### src/rtl/tlc_pkg.sv
// tlc_pkg: shared state encoding and phase-index width helper for the traffic light controller
package tlc_pkg;

   typedef enum logic [1:0] {GREEN, YELLOW, ALLRED} tlc_state_t;

   function automatic int PH_W(input int n);
      return (n < 2) ? 1 : $clog2(n);
   endfunction

endpackage

### src/rtl/tlc_timer.sv
// tlc_timer: TW-bit saturating up-counter with synchronous clear and asynchronous active-low reset
module tlc_timer #(
   parameter int TW = 8
) (
   input  logic          clk,
   input  logic          res_n,
   input  logic          clr,
   output logic [TW-1:0] t
);

   always_ff @(posedge clk or negedge res_n)
      if (!res_n) t <= '0;
      else if (clr) t <= '0;
      else if (~&t) t <= t + 1'b1;

endmodule

### src/rtl/tlc_multiphase.sv
// tlc_multiphase: N-approach round-robin traffic light controller with demand latching.
// Define TLC_PED_EN to add pedestrian request inputs and walk outputs.
module tlc_multiphase
   import tlc_pkg::*;
#(
   parameter int N_PHASES  = 4,
   parameter int TW        = 8,
   parameter int GREEN_MIN = 10,
   parameter int GREEN_MAX = 40,
   parameter int YELLOW_T  = 4,
`ifdef TLC_PED_EN
   parameter int WALK_T    = 8,
`endif
   parameter int ALLRED_T  = 2
) (
   input  logic                          clk,
   input  logic                          res_n,
   input  logic [N_PHASES-1:0]           sense,
`ifdef TLC_PED_EN
   input  logic [N_PHASES-1:0]           ped_req,
   output logic [N_PHASES-1:0]           walk,
`endif
   output logic [N_PHASES-1:0]           green,
   output logic [N_PHASES-1:0]           yellow,
   output logic [N_PHASES-1:0]           red,
   output logic [PH_W(N_PHASES)-1:0]     phase,
   output logic [TW-1:0]                 t
);

   localparam int PW = PH_W(N_PHASES);
   localparam logic [N_PHASES-1:0] ONE = 1;

   tlc_state_t state, state_nxt;
   logic [PW-1:0] nxt;
   logic [N_PHASES-1:0] dem, dem_set, dem_clr, cur_oh;
   logic others, go_yellow, end_yellow, end_allred, enter_green;

   // first phase after p, in round-robin order, with demand; lowest offset wins
   function automatic logic [PW-1:0] rr_pick(input logic [N_PHASES-1:0] d, input logic [PW-1:0] p);
      rr_pick = p;
      for (int k = N_PHASES - 1; k >= 1; k--)
         if (d[(int'(p) + k) % N_PHASES]) rr_pick = PW'((int'(p) + k) % N_PHASES);
   endfunction

   tlc_timer #(.TW(TW)) u_timer (
      .clk   (clk),
      .res_n (res_n),
      .clr   (state_nxt != state),
      .t     (t)
   );

   always_comb begin
      cur_oh      = ONE << phase;
      others      = |(dem & ~cur_oh);
      go_yellow   = t >= TW'(GREEN_MIN - 1) && others && (!sense[phase] || t >= TW'(GREEN_MAX - 1));
      end_yellow  = t == TW'(YELLOW_T - 1);
      end_allred  = t == TW'(ALLRED_T - 1);
      enter_green = state == ALLRED && end_allred;
   end

   always_ff @(posedge clk or negedge res_n)
      if (!res_n) state <= GREEN;
      else state <= state_nxt;

   always_comb
      state_nxt = (state == GREEN  && go_yellow)  ? YELLOW :
                  (state == YELLOW && end_yellow) ? ALLRED :
                  enter_green                     ? GREEN  : state;

   always_comb begin
      green  = (state == GREEN)  ? cur_oh : '0;
      yellow = (state == YELLOW) ? cur_oh : '0;
      red    = ~(green | yellow);
   end

   // the phase entering green drops its own demand even if its sensor is still high
   always_comb begin
      dem_clr = enter_green ? ONE << nxt : '0;
      dem_set = sense & ~((state == GREEN) ? cur_oh : '0);
`ifdef TLC_PED_EN
      dem_set = dem_set | ped_req;
`endif
   end

   always_ff @(posedge clk or negedge res_n)
      if (!res_n) begin
         dem   <= '0;
         nxt   <= '0;
         phase <= '0;
      end else begin
         dem   <= (dem | dem_set) & ~dem_clr;
         nxt   <= (state == GREEN && go_yellow) ? rr_pick(dem, phase) : nxt;
         phase <= enter_green ? nxt : phase;
      end

`ifdef TLC_PED_EN
   logic [N_PHASES-1:0] pdem;
   logic walk_ok;

   always_ff @(posedge clk or negedge res_n)
      if (!res_n) begin
         pdem    <= '0;
         walk_ok <= 1'b0;
      end else begin
         pdem    <= (pdem | ped_req) & ~dem_clr;
         walk_ok <= enter_green ? pdem[nxt] : walk_ok;
      end

   always_comb
      walk = (state == GREEN && walk_ok && t < TW'(WALK_T)) ? cur_oh : '0;
`endif

endmodule
### config.mk
export PLATFORM = ihp-sg13g2
export DESIGN_NAME = tlc_multiphase
export DESIGN_NICKNAME = d
export VERILOG_FILES = /design/src/rtl/tlc_pkg.sv /design/src/rtl/tlc_timer.sv /design/src/rtl/tlc_multiphase.sv
export SDC_FILE = /design/constraint.sdc
export NUM_CORES = 1
export LEC_CHECK = 0
export ABC_AREA = 1
export ABC_CLOCK_PERIOD_IN_PS = 1560
export BUFFER_PORTS_ARGS = -buffer_cell sg13g2_buf_2
export CAP_MARGIN = 0
export CORE_MARGIN = 20
export CORE_UTILIZATION = 25
export CTS_BUF_LIST = sg13g2_buf_4 sg13g2_buf_8
export CTS_CLUSTER_SIZE = 6
export DETAILED_ROUTE_END_ITERATION = 6
export RECOVER_POWER = 25
export SLEW_MARGIN = 10
export SYNTH_ARGS = -nofsm -noshare
export SYNTH_HDL_FRONTEND = slang
export SYNTH_HIERARCHICAL = 1
export SYNTH_SLANG_ARGS = --single-unit
### constraint.sdc
create_clock -name clk -period 1.56 [get_ports clk]
set_input_delay 0.234 -clock clk [delete_from_list [all_inputs] [get_ports clk]]
set_output_delay 0.234 -clock clk [all_outputs]
set_load 0.05 [all_outputs]
-- Yosys cells after proc, flatten, opt, wreduce, memory -nomap -nowiden
Cells that the tools add are included.
- logic and storage cells: 70
- bits of input ports: 6
- output and inout bits: 22
- register bits after elaboration: 18
- reductions and logical operators: 13
- magnitude comparators: 6
- shift operators: 2
- equality and inequality tests: 6
- bitwise operators: 12
- mux-type cells: 22
- $add $sub $neg: 4
- operators by type and width (cell ; count):
    two-way mux 8 bit ; 2
    NOT 4 bit ; 4
    AND 4 bit ; 3
    less-than comparator 3 x 4 -> 1 bit, second input constant ; 3
    two-way mux 2 bit ; 6
    two-way mux 4 bit ; 3
    adder 8 x 1 -> 8 bit, second input constant ; 1
    binary-select mux 1 bit (select 2 bit) ; 4
    equality test 8 x 1 -> 1 bit, second input constant ; 1
    equality test 8 x 2 -> 1 bit, second input constant ; 1
    >= comparator 8 x 4 -> 1 bit, second input constant ; 1
    >= comparator 8 x 6 -> 1 bit, second input constant ; 1
    OR 4 bit ; 2
    AND reduction 8 bit ; 1
    left shift 1 x 2 -> 4 bit, first input constant ; 2
    two-way mux 1 bit ; 7
    OR reduction 2 bit ; 3
    logical AND 1 bit ; 5
    adder 2 bit, second input constant ; 2
    OR reduction 4 bit ; 1
    AND 1 bit, first input constant ; 3
    less-than comparator 2 x 3 -> 1 bit, second input constant ; 1
    adder 2 x 1 -> 2 bit, second input constant ; 1
    equality test 2 x 1 -> 1 bit, second input constant ; 1
    6 further kinds ; 6

-- Depth between registers and ports, before layout
Gate-level depths: netlist of run 1.
- depth after elaboration: 10
- depth in mapped cells: 12
- mapped depth without buffers: 12

-- By module
The synthesis of run 1 kept the hierarchy.
- by module, submodules not included (module ; sequential area each (um^2) ; times used ; area each (um^2) ; cells an instance):
    tlc_multiphase ; 489.9 ; 1 ; 1522.1 ; 135
    tlc_timer ; 391.9 ; 1 ; 685.8 ; 45

-- Least setup slack after synthesis of run 1
OpenSTA, ideal clock, no wires.
- kind: flip-flop to flip-flop
- start point: register phase[0]
- end point: register u_timer.t[0]
- stages on the path, launching flop included: 13
- arrival: 1.304 ns
- buffers on the path: 0
- setup time: 0.124 ns
- path slack: 0.132 ns
- cell sequence: dfrbpq_1 inv_1 nor2_1 nand2_1 nand2_1 nor2_2 nor2_2 nor2_2 inv_2 nand3_1 inv_2 nand3_1 nand2_1
- cells in the longest elaborated chain, start to end: 10
- elaborated cells between the ends (all ways): 15
- classes of those cells: eq/ne: 2; shift: 1; mux: 4; bitwise: 2; reduce/logical: 6
- RTL lines (item ; RTL line ; RTL):
    start, declared ; tlc_multiphase.sv:26 ; output logic [PH_W(N_PHASES)-1:0] phase,
    start signal, assigned ; tlc_multiphase.sv:93 ; phase <= enter_green ? nxt : phase;
    left shift 1 x 2 -> 4 bit ; tlc_multiphase.sv:53 ; cur_oh = ONE << phase;
    NOT 4 bit ; tlc_multiphase.sv:54 ; others = |(dem & ~cur_oh);
    AND 4 bit ; tlc_multiphase.sv:54 ;
    OR reduction 4 bit ; tlc_multiphase.sv:54 ;
    logical AND 1 bit ; tlc_multiphase.sv:55 ; go_yellow = t >= TW'(GREEN_MIN - 1) && others && (!sense[phase] || t >= TW'(GREEN_MAX - 1));
    logical AND 1 bit * ; tlc_multiphase.sv:55 ;
    logical AND 1 bit * ; tlc_multiphase.sv:66 ; state_nxt = (state == GREEN && go_yellow) ? YELLOW :
    two-way mux 2 bit * ; tlc_multiphase.sv:66 ;
    != test 2 bit * ; tlc_multiphase.sv:48 ; .clr (state_nxt != state),
    != test 2 x 1 -> 1 bit (no line) / two-way mux 8 bit (equally long branches) ; - ;
    end signal, assigned ; tlc_timer.sv:14 ; else if (~&t) t <= t + 1'b1;
    end, declared ; tlc_timer.sv:8 ; output logic [TW-1:0] t
Every way passes the cells marked *; elsewhere a longest branch is shown, timed or not. The select of a mux whose other input is x is not followed.
A chain may end at the register's enable or synchronous reset.

-- Final worst setup path of run 1
- start point: register phase[1]
- end point: register u_timer.t[2]
The elaborated chain is that of the path after synthesis.

==> results of run 1 <==
-- layout make-up --
cell class                      instances  area share, %
Inverter                               31          6.975
Multi-Input combinational cell        130          43.27
Sequential cell                        18          34.66
Timing Repair Buffer                   35          11.81
Clock inverter                          2         0.4270
Clock buffer                            5          2.847
-- through the flow --
step                      setup slack [ns]  instance area (um^2)
after floorplan                     0.1319                  2208
after global placement              0.1705                  2451
after detailed placement            0.1175                  2451
after CTS                           0.1121                  2535
after global routing              0.005301                  2549
final                               0.1699                  2549
-- layer usage --
layer,part of all wire (%),wire [um]
Metal5,0,0
Metal4,1.2,54
Metal3,48,2186
Metal2,51,2323
-- sequential cells by signal, indices dropped and copies added (netlist names) --
| signal | cells |
|---|---|
| dem | 4 |
| phase | 2 |
| u_timer/t | 8 |
| state | 2 |
| nxt | 2 |
-- how the worst max path moves through the flow --
stage                     slack (ns)                       end                  from
after floorplan                 0.13  u_timer/t[0]$_DFFE_PN0P_  phase[0]$_DFFE_PN0P_
after global routing           0.005  u_timer/t[2]$_DFFE_PN0P_  phase[1]$_DFFE_PN0P_
after detailed placement        0.12  u_timer/t[2]$_DFFE_PN0P_  phase[0]$_DFFE_PN0P_
after CTS                       0.11  u_timer/t[4]$_DFFE_PN0P_  phase[0]$_DFFE_PN0P_
after global placement          0.17  u_timer/t[5]$_DFFE_PN0P_  phase[0]$_DFFE_PN0P_
final                           0.17  u_timer/t[2]$_DFFE_PN0P_  phase[1]$_DFFE_PN0P_
-- report_power, final --
group	total, uW	internal (uW)	switching (uW)
Sequential	914	806	108
Clock	229	121	107
Combinational	943	299	644
Total	2090	1230	859
-- cell families (layout without fill, tap and decap cells) --
kind of cell / Yosys count / after routing / share of synthesized area, %
compound gates: 20 / 20 / 9.032
flops: 18 / 18 / 39.94
simple gates: 110 / 110 / 40.92
buf+inv: 32 / 73 / 10.11
-- worst max-delay path: cells and delay by family (launching register included) --
| family | cells | cell delay (ns) |
|---|---|---|
| buffers and inverters | 4 | 0.36 |
| AND/OR/NAND/NOR | 9 | 0.69 |
| flip-flops | 1 | 0.24 |
-- placed cells by master, fill, tap and decap left out --
cell type / instances
sg13g2_nand2_2: 3
sg13g2_a21o_1: 3
sg13g2_nor2_1: 33
sg13g2_dfrbpq_2: 1
sg13g2_buf_1: 9
sg13g2_nor2b_1: 2
sg13g2_nor2b_2: 1
sg13g2_dfrbpq_1: 17
sg13g2_o21ai_1: 7
sg13g2_nand2_1: 42
sg13g2_nand4_1: 1
sg13g2_inv_1: 28
sg13g2_nor3_2: 1
sg13g2_a21oi_1: 6
sg13g2_buf_2: 26
sg13g2_buf_4: 5
sg13g2_and3_1: 1
sg13g2_nand2b_1: 4
sg13g2_nand2b_2: 1
sg13g2_nand3_1: 13
sg13g2_nor2_2: 8
sg13g2_a22oi_1: 4
sg13g2_inv_2: 5
-- repair_timing --
| action | in CTS | in global routing |
|---|---|---|
| gates resized for setup | 0 | 1 |
| endpoints found under the setup margin | 0 | 6 |
| setup buffers | 0 | 2 |
==> summary.md, run 1 <==
| Metric | Value |
|---|---|
| Outcome | `completed` |
| Metal2 usage | `8.964%` |
| Standard cell with the maximum stage delay on the critical path | `sg13g2_dfrbpq_1` |
| GR peak layer | `Metal2` |
| Master cell of the clock root buffer | `sg13g2_buf_4` |
| Number of antenna violations at the first check in global routing | `0` |
| Syn Nets | `186` |
| Number of violations reported at the end of detailed-routing iteration 0 | `63` |
| Maximum level of the CTS H-tree | `2` |
| Number of nets at the end of the flow | `227` |
| VDD IR-drop max | `14.34 mV` |
| Final Wtd Congestion | `0.4986` |
| Clock Tree Buf Depth | `2` |
| Average instance area after synthesis | `12.27 um^2` |
| Share of Yosys cell area claimed by the top area cell type | `39.94%` |
| Unrepaired setup endpoints after global routing | `no` |
| Filler cells | `616` |
| Final worst hold slack | `0.2457 ns` |
| Reg2Reg Depth | `13` |
| Number of buffer cells added on primary ports | `27` |
| Area growth from synthesis to final layout | `15.45%` |
| Actual transition at the worst max-transition pin | `0.2086 ns` |
| Required time of the worst setup path | `1.63 ns` |
| Number of iterations in the first detailed-routing pass | `4` |
| Area taken by multi-input logic gates | `0.001103 mm^2` |
| Vert. Die Dim | `134.0 um` |
| Arrival time worst endpoint | `1.46 ns` |
| Core Box Area | `0.008491 mm^2` |
| Top-level port count | `28` |
| Dpl hpwl | `3800 um` |
| Flip-flop cell with the highest count after synthesis | `sg13g2_dfrbpq_1` |
| Worst hold path depth | `3` |
| Final standard cell count with taps included and fillers excluded | `221` |
| Slew headroom | `91.68%` |
| Endpoints failing setup | `0` |
| Dominant cell by count in the synthesized netlist | `sg13g2_nand2_1` |
| Wire length of the first global-routing pass | `7279 um` |
| Detailed-route wire length | `4563 um` |
| TritonCTS clock tree | `built` |
| Reg-to-Reg Start | `phase[1]$_DFFE_PN0P_` |
| Count of yosys warnings during synthesis | `4` |
| Path type of the worst min-delay path | `in2reg` |
| Max Slew Vio Count | `0` |
| Post-synth design cell area | `0.002208 mm^2` |
| Vias after detailed routing | `1225` |
| Crit. End Element | `register` |
| Die Area | `0.01795 mm^2` |
| Metal3 routing resource usage after global routing | `6.091%` |
| Reg-to-Reg End | `u_timer/t[2]$_DFFE_PN0P_` |
| Cell taking the most area after synthesis | `sg13g2_dfrbpq_1` |
| Synth area leaders | `sg13g2_dfrbpq_1 (40%), sg13g2_nand2_1 (14%), sg13g2_nor2_1 (11%)` |
| Share of post-route cells with drive strength above 1 | `23.08%` |
| Mapped Cells | `180` |
| Part of the Yosys area used for sequential elements | `39.94%` |
| Achievable Freq | `719.4 MHz` |
| Cell area power density | `818.4 mW/mm^2` |
| Setup slack, reg-to-reg | `0.17 ns` |
| Cells along the critical path | `nand2_2 > inv_1 > nand2_1 > nand2_1 > nor2_2 > nor2_2 > nor2_2 > inv_2 > nand3_1 > inv_2 > nand3_1 > buf_1 > nand2_1` |
| Peak fanout along the critical path | `7` |
| Hold buffer count at CTS | `0` |
| Inserted Diodes | `0` |
| Max-cap violations | `0` |
| Number of distinct library cells after synthesis | `20` |
| Worst-case hold path end point | `dem[0]$_DFF_PN0_` |
| Kind of critical path | `reg2reg` |
| ANT nets after route | `0` |
| Tap cells | `0` |
| Starting utilization of the core area | `26.00%` |
| Nature of the critical path startpoint | `register` |
| Horizontal die dimension | `134.0 um` |
| Number of global-route vias before repair | `1267` |
| Pins over their fanout limit | `0` |
| Total number of placement rows | `24` |
| Worst clock skew | `0.002418 ns` |
| GRT Util Overall | `3.676%` |
| Leakage power | `0.3741 uW` |
| Share of the cycle needed by the critical path after routing | `89.11%` |
| Clock edge transition at the registers on the reported setup and hold paths | `0.04 ns` |
| Metal4 GRT Util | `0%` |
| Post-layout minimum cycle time | `1.390 ns` |
| Final Util | `30.02%` |
| Detail-routed via count per cell | `5.543` |
| Final Hold Viols | `0` |
| Number of buffers created by CTS | `5` |
| Slowest Stage Delay on Critical Path | `0.24 ns` |
| Number of synthesized register bits | `18` |
| DRC violations left | `0` |
| Power after layout | `2086 uW` |
| Per-cell routed wire length | `20.65 um` |
| Pin count of the biggest net entering global routing | `9` |
| Storage cell area | `883.6 um^2` |
| Worst-skew pair later-pin latency | `0.19 ns` |
| Sinks on the clock net | `18` |
| Instance count after placement with tap cells included | `212` |
| Total Negative Setup Slacks | `0 ns` |
| Leftover overflow at the end of global routing | `0` |
| Most frequent cells after synthesis | `sg13g2_nand2_1 (42), sg13g2_nor2_1 (33), sg13g2_inv_1 (26)` |
| Startpoint of the worst hold path | `sense[0]` |
Note: power is estimated with default switching activity, not from simulation.
==> inputs of run 2 (changes only) <==
Settings changed: SYNTH_HIERARCHICAL 1 to default.
==> run 2 against run 1 <==
Against the previous run:
- critical path depth decreased by 8
- routed wire length decreased by 1.9%
- first-iteration DRC count is 17% higher
- flip-flop and latch count stayed put
- cell area down 2.5%
- utilization fell by 0.60 points
- combinational power grew 10%
- die area is 0.86% lower
- clock-buffer cell count stayed put
- setup slack better by 0.17 ns
- clock power about the same
- global-route usage shrank 0.096 points
- critical endpoint is now yellow[0]
==> summary.md, run 2 <==
| Metric | Value |
|---|---|
| Outcome | `completed` |
| Largest register by flop count | `u_timer.t` |
| Detailed-route wire length | `4476 um` |
| Number of iterations in the first detailed-routing pass | `4` |
| Reg-to-Reg End | `u_timer.t[0]$_DFFE_PN0P_` |
| Pin count of the biggest net entering global routing | `9` |
| Worst-skew pair later-pin latency | `0.19 ns` |
| Clock Tree Buf Depth | `2` |
| Number of synthesized register bits | `18` |
| Tap cells | `0` |
| Endpoints failing setup | `0` |
| Clock edge transition at the registers on the reported setup and hold paths | `0.04 ns` |
| Max-cap violations | `0` |
| Master cell of the clock root buffer | `sg13g2_buf_4` |
| DRC violations left | `0` |
| Power share of the combinational group | `47.4%` |
| Final worst hold slack | `0.2491 ns` |
| Capture point of the critical path | `yellow[0]` |
| Share of post-route cells with drive strength above 1 | `21.63%` |
| Total internal power | `1272 uW` |
| Arrival time worst endpoint | `0.99 ns` |
| Starting utilization of the core area | `25.82%` |
| GR peak layer | `Metal2` |
| Metal4 GRT Util | `0%` |
| Detail-routed via count per cell | `5.519` |
| Total number of placement rows | `24` |
| Proportion of power drawn by the clock network | `10.4%` |
| Number of antenna violations at the first check in global routing | `0` |
| Leakage power | `0.3752 uW` |
| Syn Nets | `177` |
| Count of yosys warnings during synthesis | `1` |
| Nature of the critical path startpoint | `register` |
| Path type of the worst min-delay path | `in2reg` |
| Reg-to-Reg Start | `phase[1]$_DFFE_PN0P_` |
| Post-layout minimum cycle time | `1.222 ns` |
| Wire length of the first global-routing pass | `7056 um` |
| Dominant cell by count in the synthesized netlist | `sg13g2_nand2_1` |
| Share of Yosys cell area claimed by the top area cell type | `40.44%` |
| Worst setup path start | `phase[0]$_DFFE_PN0P_` |
| Required time of the worst setup path | `1.33 ns` |
| Power dissipated by switching net loads | `929.7 uW` |
| Peak fanout along the critical path | `8` |
| Per-cell routed wire length | `21.52 um` |
| Area growth from synthesis to final layout | `13.98%` |
| Final Wtd Congestion | `0.5131` |
| Cell taking the most area after synthesis | `sg13g2_dfrbpq_1` |
| Achievable Freq | `818.4 MHz` |
| Post-CTS Resized | `0` |
| Net Sw Frac | `42.22%` |
| Part of the Yosys area used for sequential elements | `40.44%` |
| Core Box Area | `0.008448 mm^2` |
| Max Slew Vio Count | `0` |
| Die Area | `0.01780 mm^2` |
| Maximum level of the CTS H-tree | `2` |
| Number of violations reported at the end of detailed-routing iteration 0 | `74` |
| Vias after detailed routing | `1148` |
| Highest-count cells in the layout ignoring fill and taps | `sg13g2_nand2_1 (38), sg13g2_nor2_1 (29), sg13g2_buf_2 (27)` |
| Metal3 routing resource usage after global routing | `6.373%` |
| Cell area power density | `885.8 mW/mm^2` |
| Actual transition at the worst max-transition pin | `0.2374 ns` |
| Vert. Die Dim | `133.4 um` |
| Regs by FF count | `u_timer.t x8, dem x4` |
| Sinks on the clock net | `18` |
| Number of buffer cells added on primary ports | `27` |
| Post-synth design cell area | `0.002181 mm^2` |
| Average instance area after synthesis | `12.75 um^2` |
| Number of global-route vias before repair | `1207` |
| Slew headroom | `90.53%` |
| Top-level port count | `28` |
| Reg2Reg Depth | `10` |
| Metal2 usage | `8.145%` |
| Synth area leaders | `sg13g2_dfrbpq_1 (40%), sg13g2_nand2_1 (13%), sg13g2_nor2_1 (9.7%)` |
| Max FFs per register | `8` |
| Crit. End Element | `output pin` |
| Number of buffers created by CTS | `5` |
| Flip-flop cell with the highest count after synthesis | `sg13g2_dfrbpq_1` |
| Number of distinct library cells after synthesis | `21` |
| Startpoint of the worst hold path | `sense[3]` |
| ANT nets after route | `0` |
| Final Hold Viols | `0` |
| Setup slack, reg-to-reg | `0.37 ns` |
| Share of the cycle needed by the critical path after routing | `78.33%` |
| GRT Util Overall | `3.580%` |
| Most frequent cells after synthesis | `sg13g2_nand2_1 (38), sg13g2_nor2_1 (29), sg13g2_inv_1 (22)` |
| Worst clock skew | `0.003577 ns` |
| VDD IR-drop max | `6.126 mV` |
| Leftover overflow at the end of global routing | `0` |
| Fraction of power consumed by sequential logic | `42.2%` |
| Post-CTS repair timing setup buffer count | `0` |
| Total Negative Setup Slacks | `0 ns` |
| Horizontal die dimension | `133.4 um` |
| Hold buffer count at CTS | `0` |
| Kind of critical path | `reg2out` |
| Number of nets at the end of the flow | `214` |
| Inserted Diodes | `0` |
| Dpl hpwl | `3649 um` |
| Mapped Cells | `171` |
| Leading cell type in the layout, fill and taps excluded | `sg13g2_nand2_1` |
| Unrepaired setup endpoints after global routing | `no` |
| Pins over their fanout limit | `0` |
| TritonCTS clock tree | `built` |
==> run 2: cell types whose count changed after synthesis, sizes merged, moves of 2 or more <==
cell / before / now
xnor2: 0 / 4
nand2: 45 / 43
xor2: 0 / 2
nand3: 13 / 10
o21ai: 7 / 10
nor2: 41 / 35
nand2b: 5 / 2
inv: 31 / 24
a21oi: 6 / 8
==> run 2: layout make-up <==
type                       count  area [um^2]
inverter                      24        137.9
clock inverter                 2        10.89
clock buffer                   5        72.58
sequential                    18        881.8
timing repair buffer          32        281.2
multi-input combinational    127         1101
fill                         616         5962
==> run 2: logic make-up after synthesis <==
kind of cell | share of synthesized area (%)
AO/OA/AOI/OAI | 11.14
XOR/XNOR | 3.994
buffers and inverters | 9.069
flip-flops | 40.44
AND/OR/NAND/NOR | 35.36
==> run 2: worst min-delay path by stage <==
stage / endpoint / depth (start not counted)
finish: dem[3]$_DFF_PN0_ / 3
global route: dem[3]$_DFF_PN0_ / 3
CTS: u_timer.t[3]$_DFFE_PN0P_ / 1
detailed placement: dem[3]$_DFF_PN0_ / 1
global placement: dem[3]$_DFF_PN0_ / 1
floorplan: dem[3]$_DFF_PN0_ / 1
==> run 2: through the flow <==
step	cells	util (%)	cell area (um^2)	setup slack [ns]	total power (uW)
final	208	29.42	2486	0.3381	2202
after global routing	208	29.42	2486	0.2523	2345
after CTS	208	29.45	2488	0.3326	2218
after detailed placement	201	28.46	2404	0.3812	1988
after global placement	201	28.46	2404	0.3768	1984
after floorplan	171	-	2181	0.3170	1729
==> run 2: power by group through the flow <==
| stage | sequential [uW] | combinational (uW) | clock [uW] |
|---|---|---|---|
| final | 930 | 1040 | 229 |
| after global routing | 949 | 1140 | 257 |
| after CTS | 934 | 1050 | 234 |
| after detailed placement | 943 | 1050 | 0 |
| after global placement | 937 | 1050 | 0 |
| after floorplan | 1060 | 673 | 0 |
==> run 2: per-layer routing <==
layer | vias up | wire [um]
Metal1 | 625 | -
Metal2 | 519 | 2233
Metal3 | 4 | 2232
Metal4 | 0 | 10
Metal5 | - | 0
==> run 2: critical path, cell delays in order, from the launching register on <==
cell and delay, ns:
sg13g2_dfrbpq_1 0.25, sg13g2_buf_2 0.15, sg13g2_nor2_2 0.09, sg13g2_inv_1 0.07, sg13g2_nor2_1 0.08, sg13g2_buf_2 0.16
==> inputs of run 3 (changes only) <==
Settings changed: ABC_AREA 1 to 0, ABC_CLOCK_PERIOD_IN_PS 1560 to 1200.
Clock period 1.56 ns to 1.2 ns, I/O delays scaled along.
==> run 3 against run 2 <==
Against the previous run:
- setup slack got worse by 0.28 ns
- die area fell by 7.8%
- cell area grew 0.51%
- utilization grew 4.8 points
==> summary.md, run 3 <==
| Metric | Value |
|---|---|
| Outcome | `completed` |
| Max Slew Vio Count | `0` |
| Horizontal die dimension | `128.1 um` |
| Starting utilization of the core area | `26.55%` |
| Share of Yosys cell area claimed by the top area cell type | `45.47%` |
| Achievable Freq | `879.1 MHz` |
| Vias after detailed routing | `1034` |
| Leakage power | `0.3103 uW` |
| Clock edge transition at the registers on the reported setup and hold paths | `0.04 ns` |
| Number of distinct library cells after synthesis | `25` |
| Metal4 routed WL | `36 um` |
| Most frequent cells after synthesis | `sg13g2_dfrbpq_1 (18), sg13g2_o21ai_1 (16), sg13g2_nor2_1 (15)` |
| Number of synthesized register bits | `18` |
| Max FFs per register | `8` |
| Number of antenna violations at the first check in global routing | `0` |
| Dpl hpwl | `3274 um` |
| DRC violations left | `0` |
| Vert. Die Dim | `128.1 um` |
| Clock Tree Buf Depth | `2` |
| Sum of Metal3 wire segment lengths after detailed routing | `1979 um` |
| Part of the Yosys area used for sequential elements | `45.47%` |
| Slew headroom | `90.79%` |
| Sinks on the clock net | `18` |
| Power after layout | `1063 uW` |
| Core Box Area | `0.007305 mm^2` |
| Synth area leaders | `sg13g2_dfrbpq_1 (45%), sg13g2_o21ai_1 (7.5%), sg13g2_nor2_1 (5.6%)` |
| Leftover overflow at the end of global routing | `0` |
| Worst-skew pair later-pin latency | `0.19 ns` |
| Share of the cycle needed by the critical path after routing | `94.80%` |
| Number of nets at the end of the flow | `187` |
| Crit. End Element | `output pin` |
| Pin count of the biggest net entering global routing | `9` |
| Cell taking the most area after synthesis | `sg13g2_dfrbpq_1` |
| Number of global-route vias before repair | `1027` |
| Share of post-route cells with drive strength above 1 | `29.67%` |
| Highest-count cells in the layout ignoring fill and taps | `sg13g2_buf_2 (25), sg13g2_buf_1 (22), sg13g2_o21ai_1 (16)` |
| Number of buffer cells added on primary ports | `27` |
| Endpoints failing setup | `0` |
| Maximum level of the CTS H-tree | `2` |
| Mapped Cells | `127` |
| Number of iterations in the first detailed-routing pass | `4` |
| Setup slack, reg-to-reg | `0.11 ns` |
| Final Wtd Congestion | `0.5664` |
| Number of buffers created by CTS | `5` |
| Cell area power density | `425.7 mW/mm^2` |
| VDD IR-drop max | `2.705 mV` |
| Worst setup margin | `0.06242 ns` |
| Final worst hold slack | `0.1793 ns` |
| Flip-flop cell with the highest count after synthesis | `sg13g2_dfrbpq_1` |
| Number of violations reported at the end of detailed-routing iteration 0 | `54` |
| Final standard cell count with taps included and fillers excluded | `182` |
| Worst clock skew | `0.002639 ns` |
| Post-DP Area | `0.002321 mm^2` |
| Syn Nets | `133` |
| Post-synth design cell area | `0.001940 mm^2` |
| Total number of placement rows | `22` |
| Regs by FF count | `u_timer.t x8, dem x4` |
| Arrival time worst endpoint | `0.96 ns` |
| Peak fanout along the critical path | `7` |
| Per-cell routed wire length | `22.40 um` |
| Detailed-route wire length | `4077 um` |
| Average instance area after synthesis | `15.27 um^2` |
| Tap cells | `0` |
| Dominant cell by count in the synthesized netlist | `sg13g2_dfrbpq_1` |
| Master cell of the clock root buffer | `sg13g2_buf_4` |
| Max-cap violations | `0` |
| Inserted Diodes | `0` |
| TritonCTS clock tree | `built` |
| Post-layout minimum cycle time | `1.138 ns` |
| Path type of the worst min-delay path | `in2reg` |
| Top-level port count | `28` |
| Largest register by flop count | `u_timer.t` |
| Kind of critical path | `reg2out` |
| Pins over their fanout limit | `0` |
| Final Hold Viols | `0` |
| Leading cell type in the layout, fill and taps excluded | `sg13g2_buf_2` |
| Die Area | `0.01640 mm^2` |
| Actual transition at the worst max-transition pin | `0.2309 ns` |
| Length of routed wiring on Metal2 | `2061 um` |
| Required time of the worst setup path | `1.02 ns` |
| Wire length of the first global-routing pass | `6314 um` |
| Detail-routed via count per cell | `5.681` |
| Instance count after placement with tap cells included | `168` |
| DP Worst Slack | `0.07478 ns` |
| Final Cell Area | `0.002498 mm^2` |
| Nature of the critical path startpoint | `register` |
| GRT Util Overall | `3.527%` |
| ANT nets after route | `0` |
| Area growth from synthesis to final layout | `28.81%` |
| Count of yosys warnings during synthesis | `1` |
[run 3: cell count changes after synthesis, moves of 3 or more]
cell             change
sg13g2_nand2_1      -33
sg13g2_nor2_2        -6
sg13g2_nand2_2       -4
sg13g2_mux2_1        +3
sg13g2_and3_1        +4
sg13g2_inv_1        -11
sg13g2_a221oi_1      +3
sg13g2_nor2_1       -14
sg13g2_nand3_1       -5
sg13g2_o21ai_1       +6
sg13g2_or2_1         +3
sg13g2_xnor2_1       -4
[run 3: final timing paths]
path                                          startpoint                       end  cells past startpoint
worst max-delay path                phase[0]$_DFFE_PN0P_                  green[1]                      6
worst min-delay path                            sense[2]          dem[2]$_DFF_PN0_                      3
worst max register to register  u_timer.t[6]$_DFFE_PN0P_  u_timer.t[5]$_DFFE_PN0P_                      5
worst min register to register          dem[0]$_DFF_PN0_          dem[0]$_DFF_PN0_                      2
max in group asynchronous                          res_n        state[0]$_DFF_PN0_                      2
min in group asynchronous                          res_n  u_timer.t[3]$_DFFE_PN0P_                      1
[run 3: kinds of logic after synthesis]
group           count (synthesis)  share of synthesized area, %
buf+inv                        15                         5.520
compound gates                 38                         19.63
mux                             4                         4.771
simple gates                   52                         24.61
flops                          18                         45.47
[run 3: layer usage]
layer   up-vias  global-route usage [%]  part of all wire [%]
Metal5        -                       0                     0
Metal4        0                       0                  0.88
Metal3       12                   6.109                    49
Metal2      444                   8.236                    51
Metal1      578                       -                     -
[run 3: metrics by stage]
stage	setup TNS [ns]	utilization, %
floorplan	-0.9449	-
global placement	0	31.77
detailed placement	0	31.77
CTS	-0.01581	33.33
global route	-0.002036	34.20
finish	0	34.20
[run 3: power by group]
group	switching (uW)	internal, uW	total (uW)
logic	11.5	6.75	18.3
clock network	136	160	297
registers	0	749	749
[run 3: critical path, cell delays in order (launching register included)]
cell and delay (ns):
sg13g2_dfrbpq_2 0.21, sg13g2_buf_8 0.09, sg13g2_nor2b_2 0.11, sg13g2_nor2b_2 0.12, sg13g2_inv_2 0.05, sg13g2_nor2_2 0.08, sg13g2_buf_8 0.11
[run 3: final cells by class]
| cell class | count | area (um^2) |
|---|---|---|
| fill | 499 | 4806 |
| multi-input combinational | 94 | 990.7 |
| sequential | 18 | 894.5 |
| timing repair buffer | 51 | 462.7 |
| clock buffer | 5 | 72.58 |
| inverter | 11 | 61.69 |
| clock inverter | 3 | 16.33 |
[run 3: what timing repair did]
| item | 4_1_cts | 5_1_grt |
|---|---|---|
| gates resized for setup | 5 | 3 |
| setup buffers | 0 | 6 |
| gates cloned | 0 | 0 |
| endpoints found under the setup margin | 4 | 12 |
| hold buffers | 0 | 0 |
| hold endpoints to repair | 0 | 0 |
| pin swaps | 0 | 2 |
